===== src/rtl/membus_arbiter.sv =====
// membus_arbiter
//   Shares one downstream membus master between two requesters (port 0: CPU
//   core, port 1: boot loader / draw DMA). Round-robin arbitration with the
//   request and response paths forwarded combinationally. Accepted requests
//   are tracked in a grant-ID FIFO so in-order responses reach their owner.
//
// Ports
//   clk, rst            single clock, synchronous active-high reset
//   m0_* / m1_*         requester ports: valid/ready handshake, addr, wen,
//                       wdata, wmask; rvalid/rdata response
//   s_*                 downstream request (muxed fields) and response
//   outstanding         accepted-but-unanswered request count
//   err_orphan          sticky flag: response arrived with nothing outstanding
module membus_arbiter #(
  parameter int ADDR_W = 32,
  parameter int DATA_W = 64,
  parameter int DEPTH  = 4
) (
  input  logic                      clk,
  input  logic                      rst,
  input  logic                      m0_valid,
  output logic                      m0_ready,
  input  logic [ADDR_W-1:0]         m0_addr,
  input  logic                      m0_wen,
  input  logic [DATA_W-1:0]         m0_wdata,
  input  logic [DATA_W/8-1:0]       m0_wmask,
  output logic                      m0_rvalid,
  output logic [DATA_W-1:0]         m0_rdata,
  input  logic                      m1_valid,
  output logic                      m1_ready,
  input  logic [ADDR_W-1:0]         m1_addr,
  input  logic                      m1_wen,
  input  logic [DATA_W-1:0]         m1_wdata,
  input  logic [DATA_W/8-1:0]       m1_wmask,
  output logic                      m1_rvalid,
  output logic [DATA_W-1:0]         m1_rdata,
  output logic                      s_valid,
  input  logic                      s_ready,
  output logic [ADDR_W-1:0]         s_addr,
  output logic                      s_wen,
  output logic [DATA_W-1:0]         s_wdata,
  output logic [DATA_W/8-1:0]       s_wmask,
  input  logic                      s_rvalid,
  input  logic [DATA_W-1:0]         s_rdata,
  output logic [$clog2(DEPTH):0]    outstanding,
  output logic                      err_orphan
);

  localparam int PTR_W = $clog2(DEPTH);
  localparam int CNT_W = PTR_W + 1;

  typedef enum logic {
    ARB_OPEN,
    ARB_LOCKED
  } arb_state_e;

  arb_state_e       state_q;
  logic             lock_id_q;
  logic             last_grant_q;
  logic [PTR_W-1:0] wr_ptr_q;
  logic [PTR_W-1:0] rd_ptr_q;
  logic [CNT_W-1:0] count_q;
  logic [CNT_W-1:0] count_d;
  logic             err_orphan_q;
  logic             fifo_q [DEPTH];

  logic grant;
  logic full;
  logic empty;
  logic push;
  logic pop;
  logic head;

  assign full  = (count_q == CNT_W'(DEPTH));
  assign empty = (count_q == '0);
  assign head  = fifo_q[rd_ptr_q];

  always_comb begin
    grant = last_grant_q;
    if (state_q == ARB_LOCKED) begin
      grant = lock_id_q;
    end else if (m0_valid && m1_valid) begin
      grant = ~last_grant_q;
    end else if (m0_valid) begin
      grant = 1'b0;
    end else if (m1_valid) begin
      grant = 1'b1;
    end
  end

  assign s_valid = (grant ? m1_valid : m0_valid) & ~full & ~rst;
  assign s_addr  = grant ? m1_addr  : m0_addr;
  assign s_wen   = grant ? m1_wen   : m0_wen;
  assign s_wdata = grant ? m1_wdata : m0_wdata;
  assign s_wmask = grant ? m1_wmask : m0_wmask;

  assign push     = s_valid & s_ready;
  assign m0_ready = push & ~grant;
  assign m1_ready = push & grant;

  // Responses are steered by the FIFO head; data is broadcast to both ports.
  assign pop       = s_rvalid & ~empty & ~rst;
  assign m0_rvalid = pop & ~head;
  assign m1_rvalid = pop & head;
  assign m0_rdata  = s_rdata;
  assign m1_rdata  = s_rdata;

  always_comb begin
    count_d = count_q;
    case ({push, pop})
      2'b10:   count_d = count_q + 1'b1;
      2'b01:   count_d = count_q - 1'b1;
      default: count_d = count_q;
    endcase
  end

  assign outstanding = count_q;
  assign err_orphan  = err_orphan_q;

  always_ff @(posedge clk) begin
    if (rst) begin
      state_q      <= ARB_OPEN;
      lock_id_q    <= 1'b0;
      last_grant_q <= 1'b1;
      wr_ptr_q     <= '0;
      rd_ptr_q     <= '0;
      count_q      <= '0;
      err_orphan_q <= 1'b0;
    end else begin
      count_q <= count_d;
      if (push) begin
        wr_ptr_q     <= wr_ptr_q + 1'b1;
        last_grant_q <= grant;
        state_q      <= ARB_OPEN;
      end else if (s_valid) begin
        // Stalled request: pin the choice so the downstream fields stay stable.
        state_q   <= ARB_LOCKED;
        lock_id_q <= grant;
      end
      if (pop) begin
        rd_ptr_q <= rd_ptr_q + 1'b1;
      end
      if (s_rvalid && empty) begin
        err_orphan_q <= 1'b1;
      end
    end
  end

  // Grant-ID storage needs no reset: occupancy is tracked by count/pointers.
  always_ff @(posedge clk) begin
    if (push) begin
      fifo_q[wr_ptr_q] <= grant;
    end
  end

endmodule


===== config.mk =====
export PLATFORM = asap7
export DESIGN_NAME = membus_arbiter
export DESIGN_NICKNAME = d
export VERILOG_FILES = /design/src/rtl/membus_arbiter.sv
export SDC_FILE = /design/constraint.sdc
export NUM_CORES = 1
export LEC_CHECK = 0
export ABC_AREA = 1
export ABC_CLOCK_PERIOD_IN_PS = 443
export CAP_MARGIN = 25
export CORE_AREA = 0.5 0.5 17.4 17.6
export CORNER = BC
export CTS_CLUSTER_SIZE = 20
export DETAILED_ROUTE_END_ITERATION = 6
export DIE_AREA = 0 0 17.9 18.1
export DONT_BUFFER_PORTS = 1
export PLACE_DENSITY = 0.41
export REMOVE_ABC_BUFFERS = 1
export SLEW_MARGIN = 20
export SYNTH_ARGS = -nofsm -noshare
export SYNTH_HDL_FRONTEND = slang
export SYNTH_SLANG_ARGS = --single-unit

===== constraint.sdc =====
# times in ps, capacitances in fF
create_clock -name clk -period 443 [get_ports clk]
set_clock_uncertainty 15 [all_clocks]
set_input_delay 22.15 -clock clk [delete_from_list [all_inputs] [get_ports clk]]
set_output_delay 22.15 -clock clk [all_outputs]
set_load 10 [all_outputs]

After elaboration in Yosys (flattened, before gate mapping)
Memory sizes are Yosys's and may differ from the RTL's. A register that Yosys moved wholly into a read port is not among the register bits.
Cells that the tools add are included.
- add/subtract/negate cells: 4
- equality and inequality tests: 3
- multiplexer cells: 14
- bitwise logic cells: 16
- reductions and logical operators: 6
- operator list (cell ; number):
    $mux 64 ; 1
    $mux 32 ; 1
    $and 1x1->1 ; 9
    $mux 1 ; 8
    $mux 8 ; 1
    $not 1->1 ; 7
    $pmux 3 s2 ; 1
    $add 2x1->2 const B ; 2
    $mux 2 ; 2
    $add 3x1->3 const B ; 1
    $eq 3x3->1 const B ; 1
    $logic_not 3->1 ; 1
    $sub 3x1->3 const B ; 1
    $eq 2x1->1 const B ; 1
    $eq 2x2->1 const B ; 1
    $logic_and 1x1->1 ; 2
    $reduce_and 2->1 ; 1
    $reduce_bool 2->1 ; 1
    $reduce_or 2->1 ; 1
- register bits: 11
- bits in writable memories: 4
- input bits: 280
- output and inout bits: 242
- logic and storage cells: 51
- memories: 1
- memories (memory ; words ; bits a word ; read ports ; clocked after memory_dff ; wr ports ; RTL line ; source):
    fifo_q ; 4 ; 1 ; 1 ; 1 ; 1 ; 65 ; logic fifo_q [DEPTH];

Logic depth before layout (Yosys ltp)
Gate-level depths: netlist (run 1).
- depth after elaboration: 10
- gate-level depth with buffers: 10
- depth with buffers taken out: 9

Worst setup path after synthesis (run 1)
No wires, ideal clock.
- path kind: reg-to-output
- start point: register state_q
- end point: output port s_wdata[10]
- data arrival time: 193.3 ps
- data required time: 405.8 ps
- slack: 212.5 ps
- cell stages (with the launch flop): 8
- path buffers: 2
- cells stage by stage: DFFHQNx1 > INVx2 > NAND2x1 > OAI21x1 > BUFx2 > BUFx2 > AND2x2 > AO21x1
- cells in the longest elaborated chain, start to end: 2
- RTL lines (element ; RTL line ; source):
    start: declaration ; 57 ; arb_state_e state_q;
    start signal: assignment ; 122 ; state_q <= ARB_OPEN;
    start signal: assignment ; 134 ; state_q <= ARB_OPEN;
    start signal: assignment ; 137 ; state_q <= ARB_LOCKED;
    $mux 1 ; 80 ; if (state_q == ARB_LOCKED) begin
    $mux 64 ; 94 ; assign s_wdata = grant ? m1_wdata : m0_wdata;
    end: declaration ; 41 ; output logic [DATA_W-1:0] s_wdata,
No other way between the ends.

Worst setup path after layout (run 1)
- start point: register state_q
- end point: output port s_wdata[5]
The elaborated chain is that of the path after synthesis.

==> flow_summary.json, run 1 <==
{
  "wl_m2_um": 488,
  "coreArea_sq_um": 287,
  "power.leakage_nw": 24.5,
  "top_layer": "M7",
  "dieArea_sq_um": 324,
  "layout_min_cycle_time_ps": 359,
  "synthSimpleGateAreaFrac": 0.309,
  "hold_viol": 0,
  "synth_top_area_frac": 0.255,
  "timing.setup.tns_ps": 0,
  "drive_above_1_share": 0.423,
  "dieHeight_um": 18.1,
  "grt.total_usage": 0.0799,
  "vdd_drop_max_mv": 2.31,
  "seq_area_frac_synth": 0.115,
  "netlist_area_sq_um": 43.2,
  "status": "finished clean",
  "cts_tree": "built",
  "avgSynthCellArea_sq_um": 0.0915,
  "cap_violations": 0,
  "post-cts-setup-buffers": 0,
  "path_class": "flop to output pin",
  "cts.clk_slew.worst_paths_ps": 17,
  "synth_ff_type": "DFFHQNx1",
  "yosysMostFrequentCell": "BUFx2",
  "cp_max_fo": 92,
  "die_x_um": 17.9,
  "synthTopCellsByCount": "BUFx2, AO21x1, AND2x2",
  "synth_comb_area_leader": "simple AND/OR/NAND/NOR gates",
  "yosys.area_share.adder": 0,
  "m3WireLength_um": 567,
  "cts-root-buf": "BUFx4",
  "vias": 3770,
  "drt-initial-drc-count": 61,
  "drc_errors": 0,
  "slew_headroom": 0.351,
  "cp.required_ps": 406,
  "hold_path.class": "input pin to flop",
  "post_cts_resized": 0,
  "start_util": 0.151,
  "crit_path_start_kind": "flop",
  "clk_latency_ps": 39,
  "dp_hpwl_um": 2080,
  "fillers": 1137,
  "powerDensity_mw_per_mm2": 16100,
  "n_antenna_cell": 0,
  "syn_to_final_growth_pct": -12.8,
  "yosysUniqueCellTypes": 23,
  "io_pins": 522,
  "slew_violations": 0,
  "synth_compound_area_frac": 0.293,
  "numClockSinks": 17,
  "critPathArrivalTime_ps": 322,
  "port_buffers": 0,
  "ys.warnings.count": 1,
  "gp_congestion": 0.663,
  "layout.nets": 617,
  "via_per_inst": 8.16,
  "grt_pass1_wl_um": 2840,
  "cts_buffer_depth": 2,
  "rows": 63,
  "synth.area.top_cells": "BUFx2, AO21x1, AND2x2",
  "dr_wl_m4_um": 762,
  "cts_made_buffers": 3,
  "post_drt_wl_per_cell_um": 4.99,
  "grt_max_degree": 109,
  "end_kind": "output pin",
  "first_global_vias": 3584,
  "worst_pin_slew_ps": 208,
  "yosys_register_bits": 17,
  "synth_xor_area_frac": 0.00371,
  "synthCells": 472,
  "fmax_mhz": 2780,
  "synth_area_leader_cell": "BUFx2",
  "rsz0062_at_grt": "false",
  "finalWirelength_um": 2310,
  "grt-ovfl-total": 0,
  "h-tree-depth": 1,
  "first_pass_iters": 3,
  "async_flop_share": 0,
  "ant_nets": 0,
  "dpl.cell_count": 449,
  "fin_cells": 462,
  "setup_viol_count_final": 0,
  "cts_hold_buffers": 8,
  "fin_crit_sh": 0.811
}
==> layer usage <==
metal / vias up / GRT usage
M4: 414 / 0.149
M3: 584 / 0.0851
M7: - / 0
M6: 12 / 0.0399
M2: 1584 / 0.0949
M1: 1125 / -
M5: 51 / 0.0657
==> area by class of cell <==
| cell class | count | area [sq um] | share of cell area |
|---|---|---|---|
| timing repair buffer | 12 | 1.22 | 0.0325 |
| multi-input combinational | 283 | 26.2 | 0.694 |
| sequential | 17 | 4.96 | 0.132 |
| inverter | 20 | 0.933 | 0.0248 |
| tap | 126 | 3.67 | 0.0975 |
| clock buffer | 4 | 0.744 | 0.0197 |
==> worst paths after layout <==
kind,startpoint,endpoint,slack [ps],cells after the start
worst max register to register,state_q,outstanding[2],218,10
worst max-delay path,state_q,s_wdata[5],84,7
worst min-delay path,rst,wr_ptr_q[0],3,4
worst min register to register,rd_ptr_q[1],flop,31,1
==> layout by cell type, fill, tap and decap left out <==
master / n
NAND3x1: 2
OA21x2: 3
DFFHQNx1: 17
BUFx2: 8
AND3x1: 9
BUFx6f: 1
XOR2x2: 1
AO21x1: 115
INVx1: 16
NAND2x2: 1
NAND3x2: 1
OR4x1: 1
AOI21x1: 5
NAND2x1: 7
BUFx3: 2
NOR2x2: 2
AND2x2: 109
BUFx24: 1
NOR2x1: 11
AO32x1: 1
INVx2: 4
AO21x2: 3
OAI21x1: 10
OA211x2: 1
NOR3x2: 1
BUFx16f: 1
BUFx4: 3
==> worst max-delay path, cell delays in order, from the launching register on <==
cell,delay [ps]
DFFHQNx1,50
INVx2,12
NAND2x1,12
OAI21x1,11
BUFx6f,17
BUFx16f,22
AND2x2,45
AO21x1,40
==> metrics by stage <==
| step | setup WS, ps | instance area [sq um] | total power, mW | hold slack, ps | util |
|---|---|---|---|---|---|
| floorplan | 20.2 | 32.0 | 0.524 | 13.0 | - |
| global route | 96.4 | 37.7 | 0.620 | 3.55 | 0.132 |
| finish | 83.8 | 37.7 | 0.607 | 3.38 | 0.132 |
| detailed placement | 164 | 36.0 | 0.534 | 13.9 | 0.126 |
| CTS | 120 | 37.4 | 0.604 | 3.15 | 0.130 |
| global placement | 173 | 36.0 | 0.534 | 14.1 | 0.126 |
==> power by group <==
part	leakage (nW)	switching, mW	internal, mW
Clock	0.685	0.0220	0.0462
Sequential	2.65	0.00708	0.0720
Combinational	21.2	0.341	0.119
==> kinds of logic after synthesis <==
family                    after synthesis
buffers and inverters                 172
and+or+nand+nor                       144
AOI/OAI and AO/OA                     138
DFF                                    17
xor gates and xnor gates                1
No activity file was read; power rests on OpenSTA's default activity.
==> run 2, diff against run 1 <==
ABC_CLOCK_PERIOD_IN_PS = 360   (was 443)
clock period = 360 ps   (was 443 ps; I/O delays follow)
==> flow_summary.json, run 2 (same netlist as run 1, synthesis figures left out) <==
{
  "first_global_vias": 3600,
  "rsz0062_at_grt": "false",
  "post_cts_resized": 0,
  "postLayoutCoreUtil": 0.133,
  "fin_crit_sh": 0.822,
  "first_pass_iters": 3,
  "grt_max_degree": 53,
  "start_util": 0.151,
  "cp_top_family": "compound AO/OA/AOI/OAI gates",
  "layout_commonest_cell": "AO21x1",
  "io_pins": 522,
  "worst_pin_slew_ps": 109,
  "crit_chain": "INVx1 -> NOR2x1 -> OAI21x1 -> BUFx6f -> AO21x1",
  "setup_viol_count_final": 0,
  "hold_path_end": "lock_id_q",
  "cap_violations": 0,
  "cts-root-buf": "BUFx4",
  "drt-initial-drc-count": 89,
  "path_class": "flop to output pin",
  "cts_made_buffers": 3,
  "finalWirelength_um": 2450,
  "dp_hpwl_um": 2200,
  "timing.rr.start": "last_grant_q",
  "cp_max_fo": 52,
  "cts.clk_slew.worst_paths_ps": 17,
  "hold_path.class": "input pin to flop",
  "cts_buffer_depth": 2,
  "whs_path_depth": 3,
  "worstPathBufferInverterCount": 2,
  "cpMaxStageDelayCell": "OAI21x1",
  "grt-ovfl-total": 0,
  "die_x_um": 17.9,
  "post-cts-setup-buffers": 0,
  "dpl_worst_slack_ps": 101,
  "slew_violations": 0,
  "end_kind": "output pin",
  "syn_to_final_growth_pct": -12.1,
  "final_cell_mix": "AO21x1, AND2x2, DFFHQNx1",
  "reg2reg_to": "lock_id_q",
  "grt_pass1_wl_um": 3000,
  "hold_viol": 0,
  "grt.total_usage": 0.0850,
  "setup_slack_ps": 64.0,
  "drc_errors": 0,
  "powerDensity_mw_per_mm2": 19500,
  "vdd_drop_max_mv": 3.07,
  "coreArea_sq_um": 287,
  "rows": 63,
  "clk_latency_ps": 39,
  "r2r_slack_ps": 111,
  "status": "finished clean",
  "via_per_inst": 7.98,
  "gp_congestion": 0.676,
  "critPathArrivalTime_ps": 263,
  "numClockSinks": 17,
  "layout_min_cycle_time_ps": 296,
  "cts_tree": "built",
  "dieHeight_um": 18.1,
  "crit_path_start_kind": "flop",
  "fmax_mhz": 3380,
  "reg2reg_depth": 7,
  "slew_headroom": 0.658,
  "layout.nets": 623,
  "worstHoldStart": "s_ready",
  "n_antenna_cell": 0,
  "drive_above_1_share": 0.433,
  "h-tree-depth": 1,
  "ant_nets": 0,
  "post_drt_wl_per_cell_um": 5.23,
  "vias": 3733,
  "power.leakage_nw": 24.6,
  "critical_path_depth": 5,
  "cp.required_ps": 327,
  "port_buffers": 0,
  "critPathLaunch": "last_grant_q",
  "crit_path_max_incr_delay_ps": 51,
  "cts_hold_buffers": 12,
  "dieArea_sq_um": 324
}
-- run 2: layout make-up --
class / count / area, sq um
Fill cell: 1166 / 249
Multi-Input combinational cell: 283 / 26.2
Sequential cell: 17 / 4.96
Tap cell: 126 / 3.67
Timing Repair Buffer: 18 / 1.52
Inverter: 20 / 0.933
Clock buffer: 4 / 0.744
-- run 2: worst register-to-register path, stage by stage, from the launching register on --
cell and delay, ps:
DFFHQNx1 48, INVx1 15, NOR2x1 11, OAI21x1 51, NOR2x2 25, NOR2x1 41
AO21x1 20, AND3x1 17
-- run 2: worst max-delay path by stage --
stage / end
2_1_floorplan: lock_id_q
3_3_place_gp: s_addr[21]
3_5_place_dp: lock_id_q
4_1_cts: s_addr[21]
5_1_grt: s_wdata[12]
6_report: s_wdata[30]
-- run 2: stage by stage --
step                      cell area, sq um  cells  power [mW]  setup TNS (ps)  hold WS, ps
after floorplan                       32.0    320       0.645            -862         8.81
after global placement                36.4    452       0.659               0         10.0
after detailed placement              36.4    452       0.659               0         9.87
after CTS                             38.0    468       0.745               0         4.11
after global routing                  38.0    468       0.759               0         4.91
final                                 38.0    468       0.740               0         4.90
-- run 2: where the power goes --
group	internal [mW]	switching (mW)	total (mW)
Clock	0.0569	0.0275	0.0844
Sequential	0.0886	0.00872	0.0973
Combinational	0.140	0.419	0.559
-- run 2: routing by layer --
| layer | GRT usage | wire length, um |
|---|---|---|
| M2 | 0.106 | 556 |
| M5 | 0.0740 | 413 |
| M6 | 0.0327 | 95 |
| M4 | 0.158 | 811 |
| M7 | 0 | 0 |
| M3 | 0.0885 | 570 |
==> run 3, diff against run 2 <==
ABC_CLOCK_PERIOD_IN_PS = 301   (was 360)
clock period = 301 ps   (was 360 ps; I/O delays follow)
==> flow_summary.json, run 3 (same netlist as run 1, synthesis figures left out) <==
{
  "via_per_inst": 8.04,
  "cts_made_buffers": 3,
  "postLayoutCoreUtil": 0.136,
  "first_global_vias": 3673,
  "post-cts-setup-buffers": 0,
  "rows": 63,
  "layout.nets": 632,
  "cts_hold_buffers": 12,
  "r2r_slack_ps": 65,
  "post_drt_wl_per_cell_um": 4.92,
  "critical_path_depth": 6,
  "post_cts_resized": 0,
  "cp_top_family": "compound AO/OA/AOI/OAI gates",
  "grt-ovfl-total": 0,
  "numClockSinks": 17,
  "grt_pass1_wl_um": 2880,
  "worstPathBufferInverterCount": 3,
  "p_int_uw": 333,
  "clk_latency_ps": 38,
  "final_cell_mix": "AO21x1, AND2x2, DFFHQNx1",
  "drive_above_1_share": 0.447,
  "hold_viol": 0,
  "power_frac_seq": 0.133,
  "place_area_sq_um": 37.4,
  "dp_hpwl_um": 2140,
  "cpMaxStageDelayCell": "DFFHQNx1",
  "h-tree-depth": 1,
  "end_kind": "output pin",
  "status": "finished clean",
  "io_pins": 522,
  "dieHeight_um": 18.1,
  "die_x_um": 17.9,
  "worst_pin_slew_ps": 83.3,
  "cts_buffer_depth": 2,
  "ant_nets": 0,
  "total_power_uw": 879,
  "vdd_drop_max_mv": 3.31,
  "grt_max_degree": 40,
  "path_class": "flop to output pin",
  "cts-root-buf": "BUFx4",
  "coreArea_sq_um": 287,
  "gp_congestion": 0.683,
  "timing.rr.start": "state_q",
  "grt.total_usage": 0.0814,
  "fmax_mhz": 3440,
  "setup_viol_count_final": 0,
  "p_comb_frac": 0.782,
  "critPathArrivalTime_ps": 261,
  "power.leakage_nw": 25.3,
  "slew_violations": 0,
  "fillers": 1159,
  "fin_crit_sh": 0.967,
  "critPathLaunch": "last_grant_q",
  "hold_path.class": "input pin to flop",
  "dieArea_sq_um": 324,
  "slew_headroom": 0.740,
  "start_util": 0.151,
  "cp_max_fo": 26,
  "layout_commonest_cell": "AO21x1",
  "power_switching_uw": 546,
  "drc_errors": 0,
  "first_pass_iters": 3,
  "endpoint": "s_wdata[37]",
  "cp.required_ps": 271,
  "vias": 3834,
  "port_buffers": 0,
  "cts_tree": "built",
  "finalWirelength_um": 2350,
  "crit_path_max_incr_delay_ps": 48,
  "layout_min_cycle_time_ps": 291,
  "drt-initial-drc-count": 88,
  "syn_to_final_growth_pct": -10.1,
  "clockPowerShare": 0.086,
  "final_cell_area_sq_um": 38.9,
  "crit_path_start_kind": "flop",
  "cap_violations": 0,
  "crit_chain": "INVx1 -> NOR2x1 -> OAI21x1 -> BUFx3 -> BUFx6f -> AO21x1",
  "cts.clk_slew.worst_paths_ps": 15,
  "reg2reg_depth": 10,
  "n_antenna_cell": 0,
  "rsz0062_at_grt": "false",
  "powerDensity_mw_per_mm2": 22600,
  "switching_share": 0.621,
  "reg2reg_to": "outstanding[2]"
}
## run 3: cell types whose count changed in the layout (fill, tap and decap cells not counted), sizes merged
cell,previous run,this run
BUF,22,31
## run 3: final cells by class
cell class              count  area, sq um  share of cell area
clock buffers               4        0.539              0.0139
flip-flops and latches     17         4.96               0.128
well taps                 126         3.67              0.0946
inverters                  20        0.933              0.0240
multi-input cells         283         26.2               0.673
repair buffers             27         2.60              0.0668
## run 3: worst min path at each step
stage / start / end / cells past startpoint
global placement: rst / rd_ptr_q[1] / 2
detailed placement: rst / flop / 2
finish: s_ready / lock_id_q / 3
CTS: s_rvalid / rd_ptr_q[0] / 4
floorplan: rst / flop / 2
global route: s_rvalid / rd_ptr_q[0] / 4
## run 3: stage by stage
stage / hold WS [ps] / worst slack, ps / setup TNS, ps / instances
2_1_floorplan: 5.86 / -122 / -7624 / 320
3_3_place_gp: 7.08 / 57.0 / 0 / 461
3_5_place_dp: 6.91 / 55.3 / 0 / 461
4_1_cts: 2.18 / 14.3 / 0 / 477
5_1_grt: 1.77 / 1.39 / 0 / 477
6_report: 2.44 / 10.0 / 0 / 477
## run 3: power by group through the flow
stage          sequential (mW)  combinational, mW  clock, mW
5_1_grt                  0.117              0.704     0.0795
3_5_place_dp             0.120              0.685          0
3_3_place_gp             0.120              0.686          0
6_report                 0.117              0.687     0.0754
2_1_floorplan            0.119              0.652          0
4_1_cts                  0.117              0.691     0.0765
## run 3: tightest hold or removal path, stage by stage
cell,delay (ps)
BUFx2,15
OR4x1,25
AND3x1,12
## run 3: metal layers
layer | wire length [um] | GRT usage | up-vias
M7 | 0 | 0 | -
M6 | 117 | 0.0409 | 10
M5 | 372 | 0.0658 | 51
M4 | 755 | 0.146 | 424
M3 | 593 | 0.0923 | 608
M2 | 507 | 0.0968 | 1585
M1 | - | - | 1156
